### config.mk
export PLATFORM = ihp-sg13g2
export DESIGN_NAME = sat_round_pipe
export DESIGN_NICKNAME = d
export VERILOG_FILES = /design/src/rtl/sat_round_pipe.sv
export SDC_FILE = /design/constraint.sdc
export NUM_CORES = 1
export LEC_CHECK = 0
export ABC_CLOCK_PERIOD_IN_PS = 2300
export BUFFER_PORTS_ARGS = -buffer_cell sg13g2_buf_2
export CORE_ASPECT_RATIO = 1.25
export CORE_UTILIZATION = 50
export DETAILED_ROUTE_END_ITERATION = 10
export PLACE_DENSITY_LB_ADDON = 0.2
export SLEW_MARGIN = 20
export SYNTH_ARGS = -nofsm -noshare
export SYNTH_HDL_FRONTEND = slang
export SYNTH_SLANG_ARGS = --single-unit
### constraint.sdc
create_clock -name clk -period 2.3 [get_ports clk]
set_input_delay 0.345 -clock clk [delete_from_list [all_inputs] [get_ports clk]]
set_output_delay 0.345 -clock clk [all_outputs]
set_load 0.01 [all_outputs]
### src/rtl/sat_round_pipe.sv
// Two-stage round-and-saturate pipeline for NCH lockstep signed channels.
// Stage 1 drops SHIFT LSBs with the selected rounding mode; stage 2 clips to OSZ bits and keeps clip statistics.
module sat_round_pipe #(
  parameter int NCH   = 2,
  parameter int ISZ   = 17,
  parameter int OSZ   = 12,
  parameter int SHIFT = 0,
  parameter int CNTW  = 16
) (
  input  logic                  clk,
  input  logic                  reset,
  input  logic [1:0]            rnd_mode,
  input  logic                  in_valid,
  output logic                  in_ready,
  input  logic [NCH*ISZ-1:0]    in_data,
  output logic                  out_valid,
  input  logic                  out_ready,
  output logic [NCH*OSZ-1:0]    out_data,
  output logic [NCH-1:0]        out_sat,
  output logic [NCH*CNTW-1:0]   sat_cnt,
  output logic                  sat_sticky,
  input  logic                  cnt_clr
);

  localparam int RW = ISZ - SHIFT + 1;
  localparam logic [ISZ:0] ONE_C     = (ISZ+1)'(1);
  localparam logic [ISZ:0] HALF_C    = (SHIFT > 0) ? (ONE_C << ((SHIFT > 0) ? SHIFT - 1 : 0)) : (ISZ+1)'(0);
  localparam logic [ISZ:0] HALF_M1_C = (SHIFT > 0) ? (HALF_C - ONE_C) : (ISZ+1)'(0);
  localparam logic [OSZ-1:0] MAX_C   = {1'b0, {(OSZ-1){1'b1}}};
  localparam logic [OSZ-1:0] MIN_C   = {1'b1, {(OSZ-1){1'b0}}};
  localparam logic [CNTW-1:0] CNT_ONE_C = CNTW'(1);
  localparam logic [CNTW-1:0] CNT_MAX_C = {CNTW{1'b1}};

  // Sign-extended by one bit so the rounding bias can never overflow.
  function automatic logic [RW-1:0] round_f(input logic [ISZ-1:0] x, input logic [1:0] mode);
    logic [ISZ:0] xe;
    logic [ISZ:0] sum;
    logic         odd;
    xe  = {x[ISZ-1], x};
    odd = (SHIFT > 0) ? x[SHIFT] : 1'b0;
    case (mode)
      2'b01:   sum = xe + HALF_C;
      2'b10:   sum = xe + HALF_M1_C + {{ISZ{1'b0}}, odd};
      default: sum = xe;
    endcase
    return RW'(sum >> SHIFT);
  endfunction

  // Returns {clipped, value}; in range only if the top bits are pure sign extension.
  function automatic logic [OSZ:0] sat_f(input logic [RW-1:0] r);
    logic [RW-OSZ:0] up;
    up = r[RW-1:OSZ-1];
    if ((&up) || !(|up)) begin
      return {1'b0, r[OSZ-1:0]};
    end else if (r[RW-1]) begin
      return {1'b1, MIN_C};
    end else begin
      return {1'b1, MAX_C};
    end
  endfunction

  logic                 v1_q, v1_d, v2_q, v2_d;
  logic [NCH*RW-1:0]    r1_q, r1_d;
  logic [NCH*OSZ-1:0]   data_q, data_d;
  logic [NCH-1:0]       sat_q, sat_d;
  logic [NCH*CNTW-1:0]  cnt_q, cnt_d;
  logic                 sticky_q, sticky_d;
  logic                 en1_s, en2_s, xfer_s;

  // Handshake enables and next-state for both stages and the statistics.
  always_comb begin
    en2_s    = ~v2_q | out_ready;
    en1_s    = ~v1_q | en2_s;
    xfer_s   = v2_q & out_ready;
    in_ready = en1_s & ~reset;

    v1_d     = v1_q;
    r1_d     = r1_q;
    v2_d     = v2_q;
    data_d   = data_q;
    sat_d    = sat_q;
    cnt_d    = cnt_q;
    sticky_d = sticky_q;

    if (en1_s) begin
      v1_d = in_valid;
      if (in_valid) begin
        for (int k = 0; k < NCH; k++) begin
          r1_d[k*RW +: RW] = round_f(in_data[k*ISZ +: ISZ], rnd_mode);
        end
      end else begin
        r1_d = r1_q;
      end
    end else begin
      v1_d = v1_q;
    end

    if (en2_s) begin
      v2_d = v1_q;
      if (v1_q) begin
        for (int k = 0; k < NCH; k++) begin
          {sat_d[k], data_d[k*OSZ +: OSZ]} = sat_f(r1_q[k*RW +: RW]);
        end
      end else begin
        data_d = data_q;
      end
    end else begin
      v2_d = v2_q;
    end

    // Clear wins over a coincident clipped transfer.
    if (cnt_clr) begin
      cnt_d    = {(NCH*CNTW){1'b0}};
      sticky_d = 1'b0;
    end else if (xfer_s) begin
      for (int k = 0; k < NCH; k++) begin
        if (sat_q[k] && (cnt_q[k*CNTW +: CNTW] != CNT_MAX_C)) begin
          cnt_d[k*CNTW +: CNTW] = cnt_q[k*CNTW +: CNTW] + CNT_ONE_C;
        end else begin
          cnt_d[k*CNTW +: CNTW] = cnt_q[k*CNTW +: CNTW];
        end
      end
      sticky_d = sticky_q | (|sat_q);
    end else begin
      sticky_d = sticky_q;
    end
  end

  // Pipeline and statistics registers.
  always_ff @(posedge clk or posedge reset) begin
    if (reset) begin
      v1_q     <= 1'b0;
      v2_q     <= 1'b0;
      r1_q     <= {(NCH*RW){1'b0}};
      data_q   <= {(NCH*OSZ){1'b0}};
      sat_q    <= {NCH{1'b0}};
      cnt_q    <= {(NCH*CNTW){1'b0}};
      sticky_q <= 1'b0;
    end else begin
      v1_q     <= v1_d;
      v2_q     <= v2_d;
      r1_q     <= r1_d;
      data_q   <= data_d;
      sat_q    <= sat_d;
      cnt_q    <= cnt_d;
      sticky_q <= sticky_d;
    end
  end

  assign out_valid  = v2_q;
  assign out_data   = data_q;
  assign out_sat    = sat_q;
  assign sat_cnt    = cnt_q;
  assign sat_sticky = sticky_q;

endmodule
-- After elaboration in Yosys (flattened, before gate mapping)
Cells that the tools add are included.
- register bits: 96
- input port bits: 41
- word-level logic and storage cells: 48
- output and inout bits: 61
- bitwise logic cells: 8
- reductions and logical operators: 18
- multiplexer cells: 10
- add/subtract/negate cells: 2
- equal/unequal tests: 2
- operator list (operator ; count):
    two-way mux 32 bit ; 2
    adder 16 x 1 -> 16 bit (second input constant) ; 2
    two-way mux 16 bit ; 2
    inequality test 16 bit (second input constant) ; 2
    two-way mux 13 bit ; 2
    two-way mux 12 bit ; 2
    AND reduction 7 bit ; 2
    OR reduction 7 bit ; 2
    AND reduction 2 bit ; 4
    nonzero test 2 bit ; 3
    inverter 1 bit ; 3
    bitwise OR 1 bit ; 3
    bitwise AND 1 bit ; 2
    logical AND 1 bit ; 2
    logical NOT 1 bit ; 2
    logical OR 1 bit ; 2
    two-way mux 1 bit ; 2
    OR reduction 2 bit ; 1

-- Logic depth before layout (Yosys ltp)
Gate-level depths: netlist (run 1).
- depth in word-level cells: 5
- gate-level depth with buffers: 7
- gate-level depth less buffers: 4

-- Worst setup path after synthesis (run 1)
Ideal clock, no wire load.
- path kind: in2reg
- from: input out_ready
- to: register cnt_q[30], in the netlist sat_cnt[30]
- stages: 5
- data arrival time: 1.058 ns
- buffers on the path: 1
- required time: 2.161 ns
- setup time: 0.139 ns
- path slack: 1.104 ns
- cell sequence: buf_2 nand4_1 nor4_2 nand2b_1 a221oi_1
- longest elaborated chain between the ends: 3
- ends and longest elaborated chain (element ; RTL line ; source):
    start: declaration ; 17 ; input logic out_ready,
    bitwise AND 1 bit ; 74 ; xfer_s = v2_q & out_ready;
    nonzero test 2 bit (no source line) ; -- ;
    AND reduction 2 bit (no source line) ; -- ;
    end signal: assignment ; 137 ; cnt_q <= {(NCH*CNTW){1'b0}};
    end signal: assignment ; 145 ; cnt_q <= cnt_d;
    end: declaration ; 66 ; logic [NCH*CNTW-1:0] cnt_q, cnt_d;
Every way passes these cells.
A chain may end at the register's enable or synchronous reset.

-- Worst setup path after layout (run 1)
- from: register cnt_q[7], in the netlist sat_cnt[7]
- to: register cnt_q[14], in the netlist sat_cnt[14]
- longest elaborated chain between the ends: 4
- elaborated cells between the ends (all ways): 8
- those cells by class: add/sub (1); eq/ne (1); mux (3); reduce/logical (3)
- ends and longest elaborated chain (element ; RTL line ; source):
    adder 16 x 1 -> 16 bit / inequality test 16 bit (equally long branches) ; 118, 117 ;
    two-way mux 16 bit / logical AND 1 bit (equally long branches) ; 117 ; if (sat_q[k] && (cnt_q[k*CNTW +: CNTW] != CNT_MAX_C)) begin
    two-way mux 32 bit / nonzero test 2 bit (equally long branches) ; -- ;
    two-way mux 32 bit / AND reduction 2 bit (equally long branches) ; -- ;
Parallel ways exist; a longest one is shown, timed or not. The select of a mux whose other input is x is not followed.

==> flow_summary_export.csv, run 1 <==
group,metric,value,unit
finish,layout_commonest_cell,"buf_2",
global_routing,grt_pass1_vias,3760,
logic_synthesis,ys_ff_latch,95,
worst_setup_path,setup.worst_path.end_class,"flop",
min_path,holdCritPathClass,"in2reg",
worst_setup_path,start_kind,"flop",
floorplanning,boundaryPins,102,
worst_setup_path,r2r_end,"sat_cnt[14]$_DFFE_PP0P_",
floorplanning,die_w,151,um
floorplanning,fp-row-count,38,
finish,regArea,4650,um^2
sta,rsz0062_at_grt,"false",
clock_tree,post-cts-setup-buffer-count,0,
worst_setup_path,slowest_delay,320,ps
global_routing,grt_pass1_wl,24500,um
logic_synthesis,synth.avg_cell_area,18.3,um^2
sta,setup_viol,0,
detailed_routing,vias_per_cell,6.29,
floorplanning,die_area,27200,um^2
worst_setup_path,r2r_cells,5,
sta,fmax,769,MHz
logic_synthesis,synthesis.area,8420,um^2
worst_setup_path,endpoint,"sat_cnt[14]$_DFFE_PP0P_",
clock_tree,cts-buffers-inserted,17,
global_routing,grt_max_degree,17,
logic_synthesis,yosysWarnings,1,
clock_tree,holdBufCountCts,0,
clock_tree,path_clk_slew,30,ps
sta,slew_violations,0,
pwr,ir_worst_vdd,4.32,mV
logic_synthesis,syn_inst,461,
clock_tree,clk_latency,300,ps
finish,antennaDiodeCount,0,
global_routing,antenna_found_initial,0,
floorplanning,nWellTaps,0,
clock_tree,cts.path.max_buffers,2,
worst_setup_path,cp_max_fo,8,
place,detailed_place_hpwl,12000,um
worst_setup_path,slowest_stage,"nand4_1",
detailed_routing,antenna_left,0,
logic_synthesis,syn_nets,502,
finish,n_fill_cell,828,
place,place_area,9330,um^2
detailed_routing,first_pass_iters,4,
sta,hold_viol,0,
worst_setup_path,cp_cell_sequence,"nand4_1 -> nor4_2 -> buf_1 -> and4_1 -> nor3_2",
floorplanning,chipHeight,180,um
floorplanning,core_area,16600,um^2
detailed_routing,metal3_length,6590,um
sta,clock_skew,9.22,ps
sta,drv_fanout,1,
logic_synthesis,synth_area_leaders,"dfrbpq_1 55%, mux2_1 9.5%, a22oi_1 3.4%, nor2_1 2.8%, o21ai_1 2.7%",
detailed_routing,route.metal4.wl,264,um
finish,final_area,10100,um^2
global_routing,grt_overflow,0,
pwr,power.density,445,nW/um^2
sta,slew_headroom,86.0,%
sta,fin_ws,999,ps
run_status,failed_checks,"fanout limit",
worst_setup_path,path_class,"reg2reg",
worst_setup_path,required,2470,ps
finish,final_nets,623,
finish,drive_above_1_share,22.5,%
sta,fin_crit,1300,ps
logic_synthesis,synth_cell_types,27,
logic_synthesis,yosysTopAreaCell,"dfrbpq_1",
logic_synthesis,yosysTopAreaCellShare,55.3,%
pwr,p_leak,479,nW
clock_tree,cts_resized,0,
worst_setup_path,arrival,1470,ps
place,io_buffers,99,
flow_run,maxCapViolCount,0,
detailed_routing,wl_per_cell,26.7,um
logic_synthesis,ys_seq_area_share,55.3,%
run_status,status,"finished, violations left",
detailed_routing,drc_errors,0,
global_routing,grt_usage,7.89,%
detailed_routing,wl_metal2,8670,um
finish,mostFrequentLayoutCells,"102 x buf_2, 95 x dfrbpq_1, 44 x mux2_1, 36 x inv_1, 35 x buf_1",
sta,finalSetupTns,0,ps
finish,utilization,60.7,%
place,gp_congestion,0.537,
sta,tightest_slew,352,ps
clock_tree,clockRootBuffer,"buf_8",
clock_tree,cts.sinks,95,
worst_setup_path,critPathLaunch,"sat_cnt[7]$_DFFE_PP0P_",
detailed_routing,first_iter_violations,215,
finish,multi_input_area,3310,um^2
floorplanning,start_util,50.7,%
detailed_routing,vias,3655,
worst_setup_path,r2r_start,"sat_cnt[7]$_DFFE_PP0P_",
place,detailedPlace.worstSlack,781,ps
sta,holdWs,229,ps
sta,timing.final.crit_share,56.6,%
finish,area_growth,19.8,%
clock_tree,h-tree-depth,4,
detailed_routing,wl,15500,um
worst_setup_path,r2r_slack,1000,ps
clock_tree,cts_tree,"built",
-- cell usage after synthesis --
cell type / n
inv_1: 35
a22oi_1: 26
and3_1: 6
nor4_1: 8
mux2_1: 44
a21oi_1: 21
or2_1: 9
dfrbpq_1: 95
nor2b_1: 10
nand2_1: 17
nor2_1: 33
a221oi_1: 1
nand3_1: 19
and2_1: 2
nor3_2: 3
nor4_2: 6
and3_2: 3
nand4_1: 8
buf_2: 6
and4_1: 4
buf_1: 29
nor3_1: 24
a21o_1: 1
nand2b_1: 7
or4_1: 5
nand3b_1: 14
o21ai_1: 25
-- registers in the layout (all words and copies together), names as in the netlist --
name / flops
out_valid: 1
v1_q: 1
out_sat: 2
sat_cnt: 32
sat_sticky: 1
out_data: 24
r1_q: 34
-- cell type report --
class | instances | share of cell area (%)
inverters | 35 | 1.89
clock buffers | 17 | 7.43
multi-input cells | 296 | 32.8
repair buffers | 137 | 11.7
flip-flops and latches | 95 | 46.1
clock inverters | 1 | 0.0540
-- power by group --
group | switching, mW | internal [mW]
clock network | 0.472 | 1.04
logic | 0.212 | 0.203
registers | 0.0905 | 2.48
total | 0.774 | 3.72
-- per-layer routing --
metal	vias up	share of wire (%)	global-route usage [%]
Metal2	1647	56	20.1
Metal5	-	0	0
Metal4	0	1.7	0.0642
Metal3	64	42	12.1
Metal1	1944	-	-
-- cell families after synthesis --
logic type	count (synthesis)	synth area share [%]
buf+inv	70	5.41
simple gates	178	21.2
compound gates	74	8.63
mux	44	9.48
flops	95	55.3
-- through the flow --
step	instances	total power, mW
floorplan	461	2.82
global placement	563	2.99
detailed placement	563	3.01
CTS	581	4.53
global route	581	4.65
finish	581	4.49
-- worst max-delay path: cells and delay by family (launching register included) --
family	cells	cell delay, ps
buffers and inverters	1	190
AND/OR/NAND/NOR	4	740
flip-flops	1	240
-- how the worst min path moves through the flow --
stage / cells after the start / from / slack [ps] / to
floorplan: 2 / r1_q[0]$_DFFE_PP0P_ / 270 / out_data[0]$_DFFE_PP0P_
global placement: 2 / out_data[13]$_DFFE_PP0P_ / 290 / out_data[13]$_DFFE_PP0P_
detailed placement: 2 / out_data[11]$_DFFE_PP0P_ / 290 / out_data[11]$_DFFE_PP0P_
CTS: 2 / in_valid / 220 / v1_q$_DFFE_PP0P_
global route: 2 / in_valid / 200 / v1_q$_DFFE_PP0P_
finish: 2 / in_valid / 230 / v1_q$_DFFE_PP0P_
No activity file was read; power rests on OpenSTA's default activity.
==> run 2, diff against run 1 <==
--- a/config.mk
+++ b/config.mk
@@ -5,10 +5,10 @@
 export SDC_FILE = /design/constraint.sdc
 export NUM_CORES = 1
 export LEC_CHECK = 0
-export ABC_CLOCK_PERIOD_IN_PS = 2300
+export ABC_CLOCK_PERIOD_IN_PS = 1400
 export BUFFER_PORTS_ARGS = -buffer_cell sg13g2_buf_2
 export CORE_ASPECT_RATIO = 1.25
-export CORE_UTILIZATION = 50
+export CORE_UTILIZATION = 55
 export DETAILED_ROUTE_END_ITERATION = 10
 export PLACE_DENSITY_LB_ADDON = 0.2
 export SLEW_MARGIN = 20
==> constraint.sdc (replaced) <==
create_clock -name clk -period 1.4 [get_ports clk]
set_input_delay 0.21 -clock clk [delete_from_list [all_inputs] [get_ports clk]]
set_output_delay 0.21 -clock clk [all_outputs]
set_load 0.01 [all_outputs]
==> flow_summary_export.csv, run 2 (synthesized netlist as in run 1, its figures left out) <==
group,metric,value,unit
global_routing,grt_max_degree,17,
worst_setup_path,setup.worst_path.end_class,"flop",
sta,timing.final.crit_share,88.8,%
sta,holdWs,53.9,ps
floorplanning,die_area,25200,um^2
pwr,power,6.42,mW
detailed_routing,wl,15100,um
worst_setup_path,start_kind,"flop",
worst_setup_path,r2r_end,"sat_cnt[28]$_DFFE_PP0P_",
finish,drive_above_1_share,24.5,%
finish,layout_commonest_cell,"buf_2",
floorplanning,chipHeight,173,um
flow_run,maxCapViolCount,0,
global_routing,grt_pass1_vias,3828,
clock_tree,post-cts-setup-buffer-count,0,
sta,fin_crit,1240,ps
global_routing,grt_pass1_wl,24300,um
clock_tree,cts.path.max_buffers,2,
pwr,ir_worst_vdd,5.18,mV
detailed_routing,antenna_left,0,
floorplanning,boundaryPins,102,
sta,tightest_slew,376,ps
sta,rsz0062_at_grt,"false",
pwr,p_leak,382,nW
finish,mostFrequentLayoutCells,"109 x buf_2, 95 x dfrbpq_1, 44 x mux2_1, 35 x inv_1",
finish,area_growth,17.5,%
clock_tree,cts.sinks,95,
sta,hold_viol,0,
sta,slew_violations,0,
detailed_routing,vias,3643,
clock_tree,clk_latency,340,ps
clock_tree,cts_tree,"built",
worst_setup_path,cp_max_fo,7,
min_path,hp-start,"in_valid",
clock_tree,holdBufCountCts,0,
min_path,hold_depth,2,
finish,largest_reg_flops,34,
clock_tree,clockRootBuffer,"buf_4",
sta,finalSetupTns,0,ps
clock_tree,path_clk_slew,40,ps
sta,setup_viol,0,
worst_setup_path,required,1610,ps
detailed_routing,wl_per_cell,25.6,um
place,detailed_place_hpwl,12100,um
finish,n_fill_cell,724,
place,gp_congestion,0.506,
detailed_routing,drc_errors,0,
floorplanning,start_util,56.0,%
detailed_routing,first_pass_iters,5,
worst_setup_path,arrival,1450,ps
clock_tree,h-tree-depth,4,
floorplanning,die_w,146,um
sta,drv_fanout,1,
floorplanning,core_area,15000,um^2
sta,clock_skew,3.69,ps
clock_tree,cts_resized,0,
sta,slew_headroom,85.0,%
finish,final_nets,634,
run_status,status,"finished, violations left",
sta,fmax,805,MHz
worst_setup_path,r2r_start,"sat_cnt[16]$_DFFE_PP0P_",
clock_tree,cts-buffers-inserted,17,
finish,antennaDiodeCount,0,
global_routing,grt_overflow,0,
worst_setup_path,r2r_slack,160,ps
min_path,holdCritPathClass,"in2reg",
floorplanning,nWellTaps,0,
finish,regMostFlops,"r1_q",
detailed_routing,vias_per_cell,6.15,
place,io_buffers,99,
global_routing,antenna_found_initial,0,
run_status,failed_checks,"fanout limit",
global_routing,grt_usage,8.43,%
floorplanning,fp-row-count,36,
detailed_routing,first_iter_violations,225,
worst_setup_path,path_class,"reg2reg",
worst_setup_path,r2r_cells,5,
min_path,min_to,"v1_q$_DFFE_PP0P_",
pwr,power.density,649,nW/um^2
==> run 2: how the worst max path moves through the flow <==
| stage | from | end | slack (ps) |
|---|---|---|---|
| 6_report | sat_cnt[16]$_DFFE_PP0P_ | sat_cnt[28]$_DFFE_PP0P_ | 160 |
| 2_1_floorplan | reset | out_data[0]$_DFFE_PP0P_ | 150 |
| 4_1_cts | sat_cnt[16]$_DFFE_PP0P_ | sat_cnt[28]$_DFFE_PP0P_ | 150 |
| 3_3_place_gp | out_ready | r1_q[0]$_DFFE_PP0P_ | 190 |
| 3_5_place_dp | out_ready | sat_cnt[28]$_DFFE_PP0P_ | 160 |
| 5_1_grt | sat_cnt[7]$_DFFE_PP0P_ | sat_cnt[4]$_DFFE_PP0P_ | 70 |
==> run 2: area by class of cell <==
class,count,area (um^2),share of cell area [%]
Sequential cell,95,4650,47.0
Multi-Input combinational cell,296,3310,33.4
Timing Repair Buffer,148,1340,13.6
Clock buffer,17,392,3.96
Inverter,35,192,1.94
Clock inverter,1,5.44,0.0550
==> run 2: critical path, cell delays in order (launching register included) <==
cell	delay (ps)
dfrbpq_1	230
nand3_1	200
nor4_2	340
buf_1	160
a21oi_1	70
nor3_1	110
==> run 2: metrics by stage <==
stage	worst slack (ps)	utilization [%]	cells	cell area (um^2)
after floorplan	152	-	461	8420
after global placement	187	63.2	574	9500
after detailed placement	160	63.2	574	9500
after CTS	150	65.9	592	9900
after global routing	65.6	65.9	592	9900
final	157	65.9	592	9900
==> run 2: metal layers <==
layer   wire [um]  track usage (%)
Metal5          0                0
Metal4        255                0
Metal3       6340             12.3
Metal2       8540             22.7
==> run 2: power breakdown <==
part | total [mW] | internal (mW) | switching (mW)
registers | 4.22 | 4.06 | 0.157
clock network | 1.50 | 0.865 | 0.633
logic | 0.705 | 0.354 | 0.350
total | 6.42 | 5.28 | 1.14
==> run 3, diff against run 2 <==
--- a/config.mk
+++ b/config.mk
@@ -5,10 +5,10 @@
 export SDC_FILE = /design/constraint.sdc
 export NUM_CORES = 1
 export LEC_CHECK = 0
-export ABC_CLOCK_PERIOD_IN_PS = 1400
+export ABC_CLOCK_PERIOD_IN_PS = 1450
 export BUFFER_PORTS_ARGS = -buffer_cell sg13g2_buf_2
 export CORE_ASPECT_RATIO = 1.25
-export CORE_UTILIZATION = 55
+export CORE_UTILIZATION = 59
 export DETAILED_ROUTE_END_ITERATION = 10
 export PLACE_DENSITY_LB_ADDON = 0.2
 export SLEW_MARGIN = 20
==> constraint.sdc (replaced) <==
create_clock -name clk -period 1.45 [get_ports clk]
set_input_delay 0.2175 -clock clk [delete_from_list [all_inputs] [get_ports clk]]
set_output_delay 0.2175 -clock clk [all_outputs]
set_load 0.01 [all_outputs]
==> flow_summary_export.csv, run 3 (synthesized netlist as in run 1, its figures left out) <==
group,metric,value,unit
run_status,status,"finished, violations left",
run_status,failed_checks,"fanout limit",
sta,tightest_slew,384,ps
detailed_routing,vias,3695,
detailed_routing,drc_errors,0,
finish,antennaDiodeCount,0,
place,detailed_place_hpwl,12000,um
worst_setup_path,start_kind,"flop",
pwr,p_leak,303,nW
sta,finalSetupTns,0,ps
sta,fin_crit,1300,ps
detailed_routing,route.metal4.wl,501,um
detailed_routing,first_pass_iters,4,
global_routing,grt_overflow,0,
finish,n_fill_cell,610,
clock_tree,path_clk_slew,40,ps
global_routing,use_metal3,12.7,%
clock_tree,h-tree-depth,4,
sta,slew_headroom,84.7,%
place,gp_congestion,0.536,
detailed_routing,first_iter_violations,189,
sta,setup_viol,0,
min_path,holdCritPathClass,"in2reg",
flow_run,maxCapViolCount,0,
floorplanning,core_area,13700,um^2
floorplanning,chipHeight,169,um
clock_tree,cts_tree,"built",
clock_tree,cts.path.max_buffers,2,
detailed_routing,wl_metal2,8520,um
worst_setup_path,path_class,"reg2reg",
global_routing,antenna_found_initial,0,
floorplanning,die_area,23900,um^2
clock_tree,clockRootBuffer,"buf_4",
sta,rsz0062_at_grt,"false",
clock_tree,cts_resized,0,
clock_tree,cts.sinks,95,
global_routing,use_metal2,23.8,%
finish,drive_above_1_share,23.6,%
detailed_routing,wl,15200,um
detailed_routing,vias_per_cell,6.23,
worst_setup_path,cp_max_fo,8,
global_routing,grt_usage,8.85,%
clock_tree,post-cts-setup-buffer-count,0,
sta,clock_skew,4.38,ps
worst_setup_path,required,1670,ps
floorplanning,nWellTaps,0,
global_routing,busiest_layer,"Metal2",
global_routing,grt_max_degree,17,
floorplanning,fp-row-count,34,
global_routing,grt_pass1_wl,24300,um
sta,fmax,771,MHz
clock_tree,cts-buffers-inserted,17,
detailed_routing,antenna_left,0,
worst_setup_path,arrival,1520,ps
worst_setup_path,r2r_slack,150,ps
finish,final_nets,635,
sta,slew_violations,0,
worst_setup_path,setup.worst_path.end_class,"flop",
global_routing,grt_pass1_vias,3776,
sta,timing.final.crit_share,89.5,%
sta,hold_viol,0,
finish,regArea,4650,um^2
sta,drv_fanout,1,
place,io_buffers,99,
clock_tree,holdBufCountCts,0,
finish,regMostFlops,"r1_q",
finish,multi_input_area,3310,um^2
detailed_routing,metal3_length,6200,um
floorplanning,boundaryPins,102,
global_routing,grtUsagemetal4,0,%
finish,layout_commonest_cell,"buf_2",
finish,area_growth,17.4,%
finish,mostFrequentLayoutCells,"106 x buf_2, 95 x dfrbpq_1, 44 x mux2_1, 39 x buf_1, 35 x inv_1",
pwr,ir_worst_vdd,7.28,mV
floorplanning,start_util,61.5,%
pwr,power.density,627,nW/um^2
detailed_routing,wl_per_cell,25.7,um
floorplanning,die_w,142,um
pwr,power,6.20,mW
clock_tree,clk_latency,340,ps
finish,largest_reg_flops,34,
run 3: cell count changes in the layout (fill, tap and decap cells not counted), sizes merged:
cell,before,now
buf,165,166
run 3: critical path, cell delays in order (launching register included):
cell	delay (ps)
dfrbpq_1	230
nand4_1	310
nor4_2	190
buf_1	200
and4_1	210
nor3_2	40
run 3: cell type report:
type                            count  area share (%)
Sequential cell                    95            47.1
Clock inverter                      1          0.0551
Multi-Input combinational cell    296            33.5
Clock buffer                       17            3.97
Timing Repair Buffer              149            13.5
Inverter                           35            1.95
run 3: metrics by stage:
step	setup WS, ps	util [%]	instances	area [um^2]	hold slack (ps)
after global routing	41.2	72.2	593	9880	12.0
final	152	72.2	593	9880	38.6
after global placement	247	69.3	575	9490	285
after CTS	162	72.2	593	9880	32.5
after detailed placement	169	69.3	575	9490	290
after floorplan	195	-	461	8420	274
run 3: worst paths after layout:
| check | startpoint | cells past startpoint | to |
|---|---|---|---|
| hold / removal | in_valid | 2 | v1_q$_DFFE_PP0P_ |
| min in group asynchronous | reset | 2 | out_data[23]$_DFFE_PP0P_ |
| setup reg to reg | sat_cnt[7]$_DFFE_PP0P_ | 5 | sat_cnt[14]$_DFFE_PP0P_ |
| setup / recovery | sat_cnt[7]$_DFFE_PP0P_ | 5 | sat_cnt[14]$_DFFE_PP0P_ |
| hold reg to reg | out_data[23]$_DFFE_PP0P_ | 2 | out_data[23]$_DFFE_PP0P_ |
| max in group asynchronous | reset | 4 | r1_q[18]$_DFFE_PP0P_ |
run 3: power by group:
part           internal (mW)  switching, mW
registers               3.92          0.148
logic                  0.341          0.338
clock network          0.835          0.612
run 3: metal layers:
metal | vias to the layer above | share of wire (%)
Metal1 | 1974 | -
Metal2 | 1638 | 56
Metal3 | 83 | 41
Metal4 | 0 | 3.3
Metal5 | - | 0
